### src/rtl/bfly2_pipe.sv
// bfly2_pipe: three-stage pipelined radix-2 DIT butterfly (y0 = x0 + w*x1, y1 = x0 - w*x1).
// Define BFLY2_PIPE_SAT_EN to saturate out-of-range results; otherwise they wrap to OW bits.
module bfly2_pipe #(
  parameter int DW = 8,
  parameter int TW = 8,
  parameter int OW = DW + 1
) (
  input  logic                 clk,
  input  logic                 rst_n,
  input  logic                 in_valid,
  output logic                 in_ready,
  input  logic signed [DW-1:0] xr0,
  input  logic signed [DW-1:0] xi0,
  input  logic signed [DW-1:0] xr1,
  input  logic signed [DW-1:0] xi1,
  input  logic signed [TW-1:0] wr,
  input  logic signed [TW-1:0] wi,
  input  logic                 inv,
  input  logic                 scale,
  output logic                 out_valid,
  input  logic                 out_ready,
  output logic signed [OW-1:0] yr0,
  output logic signed [OW-1:0] yi0,
  output logic signed [OW-1:0] yr1,
  output logic signed [OW-1:0] yi1,
  output logic                 ovf,
  input  logic                 ovf_clr
);

  localparam int PW  = DW + TW;
  localparam int SW  = DW + TW + 1;
  localparam int TRW = DW + 2;
  localparam int YW  = DW + 3;
  localparam logic signed [SW-1:0] RND = {{(SW-1){1'b0}}, 1'b1} << (TW - 2);

  // (v + 1) >>> 1 computed one bit wider so the increment can never wrap.
  function automatic logic signed [YW-1:0] halve_rnd(input logic signed [YW-1:0] v);
    logic signed [YW:0] t;
    t = {v[YW-1], v} + {{YW{1'b0}}, 1'b1};
    halve_rnd = t[YW:1];
  endfunction

  function automatic logic fits_ow(input logic signed [YW-1:0] v);
    fits_ow = (&v[YW-1:OW-1]) | ~(|v[YW-1:OW-1]);
  endfunction

  function automatic logic signed [OW-1:0] clip_ow(input logic signed [YW-1:0] v);
`ifdef BFLY2_PIPE_SAT_EN
    if (fits_ow(v)) begin
      clip_ow = v[OW-1:0];
    end else if (v[YW-1]) begin
      clip_ow = {1'b1, {(OW-1){1'b0}}};
    end else begin
      clip_ow = {1'b0, {(OW-1){1'b1}}};
    end
`else
    clip_ow = v[OW-1:0];
`endif
  endfunction

  logic en_s;

  logic                 v1_r, inv_1_r, scale_1_r;
  logic signed [PW-1:0] p_rr_r, p_ir_r, p_ri_r, p_ii_r;
  logic signed [DW-1:0] xr0_1_r, xi0_1_r;
  logic signed [PW-1:0] m_rr_s, m_ir_s, m_ri_s, m_ii_s;

  logic                  v2_r, scale_2_r;
  logic signed [TRW-1:0] tr_2_r, ti_2_r;
  logic signed [DW-1:0]  xr0_2_r, xi0_2_r;
  logic signed [SW-1:0]  tr_s, ti_s, tr_rnd_s, ti_rnd_s;
  logic                  rnd_unused_s;

  logic signed [YW-1:0] y0r_s, y0i_s, y1r_s, y1i_s;
  logic signed [YW-1:0] y0r_sc_s, y0i_sc_s, y1r_sc_s, y1i_sc_s;
  logic                 ovf_any_s;

  // A full output register that is not being drained freezes every stage.
  assign en_s     = out_ready | ~out_valid;
  assign in_ready = en_s;

  assign m_rr_s = PW'(xr1) * PW'(wr);
  assign m_ir_s = PW'(xi1) * PW'(wr);
  assign m_ri_s = PW'(xr1) * PW'(wi);
  assign m_ii_s = PW'(xi1) * PW'(wi);

  // Stage 1: capture full-width partial products plus x0 and sideband.
  always_ff @(posedge clk or negedge rst_n) begin
    if (!rst_n) begin
      v1_r      <= 1'b0;
      inv_1_r   <= 1'b0;
      scale_1_r <= 1'b0;
      p_rr_r    <= {PW{1'b0}};
      p_ir_r    <= {PW{1'b0}};
      p_ri_r    <= {PW{1'b0}};
      p_ii_r    <= {PW{1'b0}};
      xr0_1_r   <= {DW{1'b0}};
      xi0_1_r   <= {DW{1'b0}};
    end else if (en_s) begin
      v1_r <= in_valid;
      if (in_valid) begin
        inv_1_r   <= inv;
        scale_1_r <= scale;
        p_rr_r    <= m_rr_s;
        p_ir_r    <= m_ir_s;
        p_ri_r    <= m_ri_s;
        p_ii_r    <= m_ii_s;
        xr0_1_r   <= xr0;
        xi0_1_r   <= xi0;
      end
    end
  end

  // Conjugation negates the wi products, never wi itself, so wi = -1.0 stays exact.
  always_comb begin
    tr_s = {SW{1'b0}};
    ti_s = {SW{1'b0}};
    if (inv_1_r) begin
      tr_s = SW'(p_rr_r) + SW'(p_ii_r);
      ti_s = SW'(p_ir_r) - SW'(p_ri_r);
    end else begin
      tr_s = SW'(p_rr_r) - SW'(p_ii_r);
      ti_s = SW'(p_ir_r) + SW'(p_ri_r);
    end
  end

  assign tr_rnd_s     = tr_s + RND;
  assign ti_rnd_s     = ti_s + RND;
  assign rnd_unused_s = ^{tr_rnd_s[TW-2:0], ti_rnd_s[TW-2:0]};

  // Stage 2: register the rounded twiddle product.
  always_ff @(posedge clk or negedge rst_n) begin
    if (!rst_n) begin
      v2_r      <= 1'b0;
      scale_2_r <= 1'b0;
      tr_2_r    <= {TRW{1'b0}};
      ti_2_r    <= {TRW{1'b0}};
      xr0_2_r   <= {DW{1'b0}};
      xi0_2_r   <= {DW{1'b0}};
    end else if (en_s) begin
      v2_r <= v1_r;
      if (v1_r) begin
        scale_2_r <= scale_1_r;
        tr_2_r    <= tr_rnd_s[SW-1:TW-1];
        ti_2_r    <= ti_rnd_s[SW-1:TW-1];
        xr0_2_r   <= xr0_1_r;
        xi0_2_r   <= xi0_1_r;
      end
    end
  end

  // Stage 3 arithmetic: full-width sums, optional halving, range check.
  always_comb begin
    y0r_s = YW'(xr0_2_r) + YW'(tr_2_r);
    y0i_s = YW'(xi0_2_r) + YW'(ti_2_r);
    y1r_s = YW'(xr0_2_r) - YW'(tr_2_r);
    y1i_s = YW'(xi0_2_r) - YW'(ti_2_r);
    if (scale_2_r) begin
      y0r_sc_s = halve_rnd(y0r_s);
      y0i_sc_s = halve_rnd(y0i_s);
      y1r_sc_s = halve_rnd(y1r_s);
      y1i_sc_s = halve_rnd(y1i_s);
    end else begin
      y0r_sc_s = y0r_s;
      y0i_sc_s = y0i_s;
      y1r_sc_s = y1r_s;
      y1i_sc_s = y1i_s;
    end
    ovf_any_s = ~(fits_ow(y0r_sc_s) & fits_ow(y0i_sc_s) &
                  fits_ow(y1r_sc_s) & fits_ow(y1i_sc_s));
  end

  // Stage 3: output registers and the sticky overflow flag (a new overflow beats clear).
  always_ff @(posedge clk or negedge rst_n) begin
    if (!rst_n) begin
      out_valid <= 1'b0;
      yr0       <= {OW{1'b0}};
      yi0       <= {OW{1'b0}};
      yr1       <= {OW{1'b0}};
      yi1       <= {OW{1'b0}};
      ovf       <= 1'b0;
    end else begin
      if (en_s) begin
        out_valid <= v2_r;
        if (v2_r) begin
          yr0 <= clip_ow(y0r_sc_s);
          yi0 <= clip_ow(y0i_sc_s);
          yr1 <= clip_ow(y1r_sc_s);
          yi1 <= clip_ow(y1i_sc_s);
        end
      end
      ovf <= (ovf & ~ovf_clr) | (en_s & v2_r & ovf_any_s);
    end
  end

endmodule

### config.mk
export PLATFORM = asap7
export DESIGN_NAME = bfly2_pipe
export DESIGN_NICKNAME = d
export VERILOG_FILES = /design/src/rtl/bfly2_pipe.sv
export SDC_FILE = /design/constraint.sdc
export NUM_CORES = 1
export LEC_CHECK = 0
export BUFFER_PORTS_ARGS = -buffer_cell BUFx3_ASAP7_75t_R
export CORE_ASPECT_RATIO = 1.25
export CORE_MARGIN = 3
export CORE_UTILIZATION = 35
export CORNER = TC
export DETAILED_ROUTE_END_ITERATION = 8
export GPL_ROUTABILITY_DRIVEN = 0
export PLACE_DENSITY = 0.56
export SYNTH_ARGS = -nofsm -noshare
export SYNTH_HDL_FRONTEND = slang
export SYNTH_SLANG_ARGS = --single-unit
### constraint.sdc
# times in ps, capacitances in fF
create_clock -name clk -period 896 [get_ports clk]
set_clock_uncertainty 20 [all_clocks]
set_input_delay 89.6 -clock clk [delete_from_list [all_inputs] [get_ports clk]]
set_output_delay 89.6 -clock clk [all_outputs]
set_load 2 [all_outputs]
Word level (Yosys, flattened, before mapping)
Cells that the tools add are included.

Register bits: 159. Input port bits: 55.

$add $sub $neg: 14. $mul: 4. Multiplexer cells: 6. Bitwise gates (word level): 19. Reduce and logical (&&, ||, !) cells: 11.

Operators with widths (count): 8-bit by 8-bit multiplier with 16-bit output (4); 11-bit by 2-bit adder with 12-bit output (second input constant) (4); 11-bit two-way mux (4); 16-bit by 16-bit adder with 17-bit output (2); 17-bit by 8-bit adder with 17-bit output (second input constant) (2); 17-bit two-way mux (2); 16-bit by 16-bit subtractor with 17-bit output (2); 8-bit by 10-bit adder with 11-bit output (2); 8-bit by 10-bit subtractor with 11-bit output (2); 3-bit AND reduction (4); 3-bit OR reduction (4); 1-bit NOT (7); 1-bit AND (6); 1-bit bitwise OR (6); 2-bit AND reduction (3).

Depth between registers and ports, before layout
Gate-level depths: netlist of the first run.

Depth in word-level cells: 12. Mapped depth: 22.

Least setup slack after synthesis of the first run
No wires, ideal clock.

Kind: input -> register. Start point: input port xi1[7]. End point: register p_ii_r[14]. Setup time: 23.3 ps. Arrival time: 731.3 ps. Path slack: 121.4 ps. Stages on the path: 20. Path buffers: 3. Path through: BUFx2 > BUFx2 > BUFx2 > AND2x2 > FAx1 > INVx1 > FAx1 > INVx1 > FAx1 > INVx1 > FAx1 > MAJx2 > MAJx2 > MAJx2 > MAJx2 > MAJx2 > MAJx2 > MAJx2 > XNOR2x2 > AOI21x1.

Word-level cells in the longest chain between the ends: 1.

RTL lines: from (decl) (line 15) `input logic signed [DW-1:0] xi1,`; 8-bit by 8-bit multiplier with 16-bit output (line 85) `assign m_ii_s = PW'(xi1) * PW'(wi);`; to (signal assigned) (line 96) `p_ii_r <= {PW{1'b0}};`; to (signal assigned) (line 107) `p_ii_r <= m_ii_s;`; to (decl) (line 64) `logic signed [PW-1:0] p_rr_r, p_ir_r, p_ri_r, p_ii_r;`.

No other way between the ends. A chain may end at the register's enable or synchronous reset.

Final worst setup path of the first run
Start point: input port xr1[0]. End point: register p_ri_r[14].

Word-level cells in the longest chain between the ends: 1.

RTL lines: from (decl) (line 14) `input logic signed [DW-1:0] xr1,`; 8-bit by 8-bit multiplier with 16-bit output (line 84) `assign m_ri_s = PW'(xr1) * PW'(wi);`; to (signal assigned) (line 95) `p_ri_r <= {PW{1'b0}};`; to (signal assigned) (line 106) `p_ri_r <= m_ri_s;`; to (decl) (line 64).

No other way between the ends.

==> results of run 1 <==
cells by family (layout without fill, tap and decap cells):
group | after synthesis | in the layout | share of synthesized area [%]
simple gates | 836 | 836 | 23.72
buf+inv | 552 | 545 | 9.095
compound gates | 482 | 482 | 16.93
fa+ha+maj | 302 | 302 | 16.88
xor+xnor | 292 | 292 | 14.59
flops | 159 | 159 | 18.77
other cells | 1 | 159 | 0.01362
sequential cells by signal (all words and copies together), names as in the netlist, 9 cells and up:
signal / cells
p_ii_r: 16
p_ir_r: 16
p_ri_r: 16
p_rr_r: 16
ti_2_r: 10
tr_2_r: 10
yi0: 9
yi1: 9
yr0: 9
yr1: 9
synth_stat cells, types with 7 or more instances:
master       number
AND2x2          263
AND3x1           84
AND4x1           30
AO21x1          122
AO221x1          17
AO31x2            8
AO32x1           10
AOI21x1          61
BUFx2           145
DFFASRHQNx1     159
FAx1            200
INVx1           394
MAJx2           102
NAND2x1         177
NAND3x1           7
NOR2x1          100
NOR3x1           12
OA211x2          73
OA21x2          123
OAI21x1          32
OR2x2            45
OR3x1            74
OR4x1            21
OR5x1            12
XNOR2x2         198
XOR2x2           92
power by group through the flow:
stage | Clock, uW | Combinational, uW | Sequential, uW
6_report | 247 | 2460 | 493
5_1_grt | 259 | 2590 | 503
4_1_cts | 252 | 2470 | 494
3_5_place_dp | 0 | 2470 | 498
3_3_place_gp | 0 | 2440 | 495
2_1_floorplan | 0 | 2290 | 443
cell type report:
cell class	instances	area share, %
Timing Repair Buffer	118	2.992
Tap cell	311	2.640
Clock buffer	19	1.626
Clock inverter	13	0.7131
Sequential cell	159	17.55
Multi-Input combinational cell	1912	67.42
Inverter	395	5.034
Tie cell	159	2.025
path summary, 6_finish.rpt:
kind	endpoint	slack [ps]	cells past startpoint	from
setup / recovery	p_ri_r[14]	173	19	xr1[0]
hold / removal	scale_1_r	6	2	scale
setup reg to reg	ti_2_r[9]	228	16	inv_1_r
hold reg to reg	ovf	37	1	ovf
max in group asynchronous	p_ir_r[4]	697	3	rst_n
min in group asynchronous	yr1[8]	9	2	rst_n
stage by stage:
step	area (um2)	power [uW]	hold WS [ps]	util [%]	cells
floorplan	328.0	2731	34.71	-	2782
detailed placement	334.6	2969	37.56	36.94	3042
global route	343.5	3348	0.1695	37.92	3086
CTS	343.1	3219	1.261	37.88	3081
global placement	334.6	2939	36.53	36.94	3042
finish	343.5	3196	5.881	37.92	3086
routing by layer:
layer | global-route usage [%] | part of all wire (%)
M6 | 0 | 0
M2 | 14.26 | 40
M4 | 1.546 | 7.1
M3 | 13.11 | 52
M5 | 0.9792 | 1.2
M7 | 0 | 0
critical path, delay by kind of cell:
family	cells	cell delay, ps
simple gates	1	28
xor+xnor	1	29
buf+inv	5	122
compound gates	1	18
fa+ha+maj	11	463
==> flow_summary.toml, run 1 <==
[finish]
final_nets = 3017
diodes = 0
final_common_cell = "INVx1"
drive_above_1_share_pct = 38.81
final_cell_mix = "INVx1 (394), AND2x2 (263), FAx1 (200), XNOR2x2 (198), NAND2x1 (177)"
multi_input_area_um2 = 231.6
n_fill_cell = 4465
area_growth_pct = 6.970
seq_area_um2 = 60.27

[worst_setup_path]
end_kind = "flop"
crit_slowest_cell = "FAx1"
worst_ep_arrival_time_ps = 759
crit_top_cell = "MAJx2"
worstSetupPathType = "in -> reg"
worstPathRequired_ps = 932
crit_chain = "BUFx3 > INVx1 > AND2x2 > FAx1 > INVx1 > FAx1 > INVx1 > FAx1 > INVx1 > FAx1 > MAJx2 > MAJx2 > MAJx2 > MAJx2 > MAJx2 > MAJx2 > MAJx2 > XNOR2x2 > AO21x1"
critPathMaxFanout = 21
slowest_delay_ps = 90
start_kind = "primary input"

[cts]
clock-root-buffer = "BUFx8"
cts_tree = "built"
cts_setup_buffers = 0
cts.sinks = 159
numCtsBuffers = 17
ctsHoldBuffers = 7
clockBufferDepth = 2
cts.clk_slew.worst_paths_ps = 14
htreeDepth = 4
worstSkewPairLatency_ps = 85
cts-resized-gates = 0

[synth]
ys.warnings.count = 1
synthDistinctLibCells = 50
syn_area_um2 = 321.1
synth_async_sr_flop_share_pct = 100.0
ys_seq_area_share_pct = 18.77
synth.avg_cell_area_um2 = 0.1224
synth_flop_cell = "DFFASRHQNx1"
netlist_instances = 2624
post-synth-top-area-cell = "DFFASRHQNx1"
synth.area.top_cells = "DFFASRHQNx1 (19%), FAx1 (13%), XNOR2x2 (9.9%)"
synth_seq_cells = 159
synth_top_area_share_pct = 18.77

[drt]
routedWlPerCell_um = 2.191
wl_m3_um = 3495
ant_nets = 0
wl_m2_um = 2700
drtIter0Drc = 523
wl_um = 6761
vias = 21746
drcViolationCount = 0
wl_m4_um = 481
drt-vias-per-instance = 7.047
dr.pass1.iters = 4

[timing]
maxSlewHeadroom_pct = 22.92
worst_pin_slew_ps = 246.7
slew_viol_final = 0
rsz0062_at_grt = "false"
tns_ps = 0
finalHoldViolCount = 0
layout_setup_ws_ps = 173.4
clock.fmax_ghz = 1.384
period_share_pct = 80.64
setup_viol = 0
final.min_clock_period_ps = 722.6

[pwr]
power_density_nw_per_um2 = 9303
p_seq_share_pct = 15.4
p_switching_uw = 1402
intPower_uw = 1794
combPwrFrac_pct = 76.9
p_sw_share_pct = 43.87
clkPwrFrac_pct = 7.7
peakVddDrop_mv = 4.422
leakagePower_uw = 0.2318

[global_route]
grt_pass1_vias = 20397
grt_max_degree = 82
track_usage_pct = 6.208
grt_pass1_wl_um = 10800
grt_overflow = 0

[status]
status = "finished clean"

[placement]
pre_cts_slack_ps = 100.3
io_buffers = 93
place_hpwl_um = 5543

[worst_hold_path]
hp-class = "in -> reg"

[floorplan]
dieArea_um2 = 1319
rows = 124
die_h_um = 39.86
fp.coreArea_um2 = 905.8
pin_count = 94
start_util_pct = 35.45
die_w_um = 33.09

[run]
cap_violations = 0
Power figures use the tool's default switching activity.
==> run 2: changes to the inputs <==
==> constraint.sdc (replaced) <==
# times in ps, capacitances in fF
create_clock -name clk -period 700 [get_ports clk]
set_clock_uncertainty 20 [all_clocks]
set_input_delay 70 -clock clk [delete_from_list [all_inputs] [get_ports clk]]
set_output_delay 70 -clock clk [all_outputs]
set_load 2 [all_outputs]
==> flow_summary.toml, run 2 (same netlist as run 1, synthesis figures left out) <==
[global_route]
track_usage_pct = 6.511
grt_pass1_wl_um = 11280
grt_max_degree = 83
grt_pass1_vias = 21434
grt_overflow = 0

[worst_hold_path]
hp-class = "in -> reg"

[drt]
drt-vias-per-instance = 6.821
wl_m2_um = 2782
drtIter0Drc = 571
wl_m3_um = 3741
routedWlPerCell_um = 2.142
vias = 22535
drcViolationCount = 0
ant_nets = 0
dr.pass1.iters = 4
wl_um = 7076
wl_m4_um = 444

[pwr]
peakVddDrop_mv = 4.859
power_density_nw_per_um2 = 11600
leakagePower_uw = 0.2579

[floorplan]
die_h_um = 39.86
rows = 124
pin_count = 94
die_w_um = 33.09
start_util_pct = 35.45
dieArea_um2 = 1319
fp.coreArea_um2 = 905.8

[timing]
maxSlewHeadroom_pct = 28.96
finalHoldViolCount = 0
period_share_pct = 96.09
timing.hold.ws_ps = 7.043
final.min_clock_period_ps = 672.6
slew_viol_final = 0
clock.fmax_ghz = 1.487
rsz0062_at_grt = "false"
setup_viol = 0
worst_pin_slew_ps = 227.3

[placement]
place_hpwl_um = 5960
io_buffers = 93
placed_area_um2 = 353.0

[cts]
cts.clk_slew.worst_paths_ps = 14
worstSkewPairLatency_ps = 86
htreeDepth = 4
numCtsBuffers = 17
cts-resized-gates = 0
cts_tree = "built"
cts.sinks = 159
clock-root-buffer = "BUFx8"
clockBufferDepth = 2

[finish]
final_cell_mix = "INVx1 (389), BUFx3 (282), AND2x2 (258), FAx1 (200), XNOR2x2 (198)"
final_nets = 3235
diodes = 0
final_common_cell = "INVx1"
drive_above_1_share_pct = 43.53
area_growth_pct = 13.35
post-route-cell-area_um2 = 364.0

[worst_setup_path]
worstPathRequired_ps = 742
critPathMaxFanout = 4
end_kind = "flop"
worst_ep_arrival_time_ps = 715
worstSetupPathType = "reg -> reg"
start_kind = "flop"

[status]
status = "finished clean"

[run]
cap_violations = 0
[run 2: routing by layer]
layer | vias to the layer above | part of all wire, % | GRT usage, %
M1 | 8591 | - | -
M2 | 13040 | 39 | 14.54
M3 | 834 | 53 | 14.17
M4 | 70 | 6.3 | 1.471
M5 | 0 | 1.5 | 1.092
M6 | 0 | 0 | 0
M7 | - | 0 | 0
[run 2: power breakdown]
group | total [uW] | internal [uW] | switching, uW
Clock | 318 | 184 | 134
Sequential | 621 | 450 | 172
Combinational | 3280 | 1760 | 1520
Total | 4220 | 2400 | 1830
[run 2: cell type report]
class	instances	area [um2]
fillers	4571	541.8
multi-input cells	1912	232.1
flip-flops and latches	159	60.27
repair buffers	336	29.87
inverters	395	17.41
well taps	311	9.069
tie cells	159	6.955
clock buffers	19	5.657
clock inverters	13	2.683
[run 2: per-stage QoR]
step	util, %	setup slack (ps)	total power (uW)	instances	setup TNS (ps)
4_1_cts	40.15	28.58	4251	3300	0
3_3_place_gp	38.97	-44.92	3883	3236	-418.9
6_report	40.18	27.36	4223	3304	0
5_1_grt	40.18	2.140	4417	3304	0
3_5_place_dp	38.97	-46.82	3924	3236	-462.0
2_1_floorplan	-	-17.62	3507	2782	-42.07
[run 2: critical path: stages (launching register included)]
cell and delay [ps]:
DFFASRHQNx1 74, INVx1 15, AND2x2 27, AO21x1 24
OAI21x1 12, MAJx2 30, FAx1 21, INVx1 23
MAJx2 33, MAJx2 33, FAx1 98, NOR3x1 35
AND2x2 32, NOR2x1 16, OA211x2 43, AO221x1 36
OA21x2 21, AND3x1 18, OAI22x1 14, BUFx2 25
[run 2: final timing paths]
check	startpoint	cells after the start	slack, ps	end
max	tr_2_r[0]	19	27	ovf
min	xi0[7]	3	7	xi0_1_r[7]
max reg2reg	tr_2_r[0]	19	27	ovf
min reg2reg	yi0[6]	1	38	yi0[6]
max in group asynchronous	rst_n	3	474	p_ir_r[3]
min in group asynchronous	rst_n	2	11	yr0[6]
[run 2: timing repair]
action,in CTS,in global routing
hold endpoints to repair,40,4
hold buffers,32,4
setup buffers,0,0
==> run 3: changes to the inputs <==
--- a/config.mk
+++ b/config.mk
@@ -12,7 +12,7 @@
 export CORNER = TC
 export DETAILED_ROUTE_END_ITERATION = 8
 export GPL_ROUTABILITY_DRIVEN = 0
-export PLACE_DENSITY = 0.56
+export PLACE_DENSITY = 0.54
 export SYNTH_ARGS = -nofsm -noshare
 export SYNTH_HDL_FRONTEND = slang
 export SYNTH_SLANG_ARGS = --single-unit
==> flow_summary.toml, run 3 (same netlist as run 1, synthesis figures left out) <==
[finish]
final_nets = 3252
final_common_cell = "INVx1"
final_cell_mix = "INVx1 (389), BUFx3 (292), AND2x2 (258), FAx1 (200), XNOR2x2 (198)"
n_fill_cell = 4578
area_growth_pct = 13.64
diodes = 0
drive_above_1_share_pct = 43.84

[cts]
clockBufferDepth = 2
numCtsBuffers = 17
cts.clk_slew.worst_paths_ps = 14
worstSkewPairLatency_ps = 83
clock-root-buffer = "BUFx8"
cts_tree = "built"
cts.sinks = 159
cts-resized-gates = 0
htreeDepth = 4

[timing]
timing.hold.ws_ps = 6.696
rsz0062_at_grt = "false"
setup_viol = 0
finalHoldViolCount = 0
period_share_pct = 97.46
final.min_clock_period_ps = 682.3
slew_viol_final = 0
clock.fmax_ghz = 1.466
worst_pin_slew_ps = 207.0
maxSlewHeadroom_pct = 35.31

[worst_setup_path]
critPathMaxFanout = 5
worstPathRequired_ps = 748
worstSetupPathType = "in -> reg"
start_kind = "primary input"
end_kind = "flop"
worst_ep_arrival_time_ps = 731

[drt]
wl_m3_um = 3847
vias = 22837
drtIter0Drc = 541
drt-vias-per-instance = 6.879
wl_um = 7306
ant_nets = 0
wl_m2_um = 2868
routedWlPerCell_um = 2.201
wl_m4_um = 453
drcViolationCount = 0
dr.pass1.iters = 6

[floorplan]
dieArea_um2 = 1319
pin_count = 94
fp.coreArea_um2 = 905.8
die_w_um = 33.09
rows = 124
start_util_pct = 35.45
die_h_um = 39.86

[pwr]
finalPower_uw = 4255
combPwrFrac_pct = 78.0
peakVddDrop_mv = 7.491
clkPwrFrac_pct = 7.4
leakagePower_uw = 0.2606
power_density_nw_per_um2 = 11660
p_sw_share_pct = 42.89
p_switching_uw = 1825
p_seq_share_pct = 14.6
intPower_uw = 2430

[status]
status = "finished clean"

[global_route]
grt_max_degree = 80
track_usage_pct = 6.680
grt_overflow = 0
grt_pass1_vias = 21529
grt_pass1_wl_um = 11600

[worst_hold_path]
hp-class = "in -> reg"

[placement]
io_buffers = 93
place_hpwl_um = 6250

[run]
cap_violations = 0
[run 3: cell count changes in the layout (fill, tap and decap cells not counted), sizes merged]
cell / delta
BUF: +20
CKINVDC: -5
INV: +1
[run 3: layout make-up]
| cell class | count | area, um2 | area share, % |
|---|---|---|---|
| Clock buffer | 22 | 6.109 | 1.674 |
| Clock inverter | 9 | 1.137 | 0.3116 |
| Inverter | 395 | 17.41 | 4.770 |
| Multi-Input combinational cell | 1912 | 232.1 | 63.59 |
| Sequential cell | 159 | 60.27 | 16.52 |
| Tap cell | 311 | 9.069 | 2.485 |
| Tie cell | 159 | 6.955 | 1.906 |
| Timing Repair Buffer | 353 | 31.92 | 8.746 |
[run 3: through the flow]
stage | cells | cell area, um2 | utilization, % | setup slack (ps) | setup TNS [ps]
floorplan | 2782 | 333.9 | - | -17.62 | -42.07
global placement | 3252 | 354.9 | 39.19 | -45.70 | -423.7
detailed placement | 3252 | 354.9 | 39.19 | -55.68 | -486.4
CTS | 3317 | 364.7 | 40.26 | 20.82 | 0
global route | 3320 | 364.9 | 40.29 | 4.939 | 0
finish | 3320 | 364.9 | 40.29 | 17.75 | 0
[run 3: repair_timing]
action | in CTS | in global routing
hold endpoints to repair | 46 | 0
hold buffers | 34 | 0
setup buffers | 0 | 3
endpoints found under the setup margin | 0 | 1
[run 3: critical path: stages]
cell     delay (ps)
BUFx3            21
BUFx6f           21
BUFx6f           17
AND2x2           22
FAx1             42
INVx1            19
FAx1             41
INVx1            20
FAx1             62
INVx1            26
FAx1             84
MAJx2            45
MAJx2            30
MAJx2            30
MAJx2            32
MAJx2            30
MAJx2            31
MAJx2            29
OA211x2          32
AO21x1           23
[run 3: power by group through the flow]
stage / sequential (uW) / combinational, uW / clock (uW)
4_1_cts: 622 / 3330 / 321
5_1_grt: 634 / 3490 / 329
3_5_place_dp: 628 / 3320 / 0
2_1_floorplan: 567 / 2940 / 0
3_3_place_gp: 625 / 3290 / 0
6_report: 621 / 3320 / 315
[run 3: routing by layer]
layer | global-route usage (%) | part of all wire, %
M3 | 14.58 | 53
M6 | 0 | 0
M5 | 1.196 | 1.9
M7 | 0 | 0
M4 | 1.311 | 6.2
M2 | 14.98 | 39
[run 3: final timing paths]
| check | start | to | slack (ps) | cells past startpoint |
|---|---|---|---|---|
| max | xi1[4] | p_ii_r[15] | 18 | 20 |
| min | inv | inv_1_r | 7 | 3 |
| max reg2reg | ti_2_r[0] | ovf | 29 | 20 |
| min reg2reg | yi1[6] | yi1[6] | 37 | 1 |
| max in group asynchronous | rst_n | p_ir_r[6] | 561 | 3 |
| min in group asynchronous | rst_n | yr0[0] | 25 | 3 |
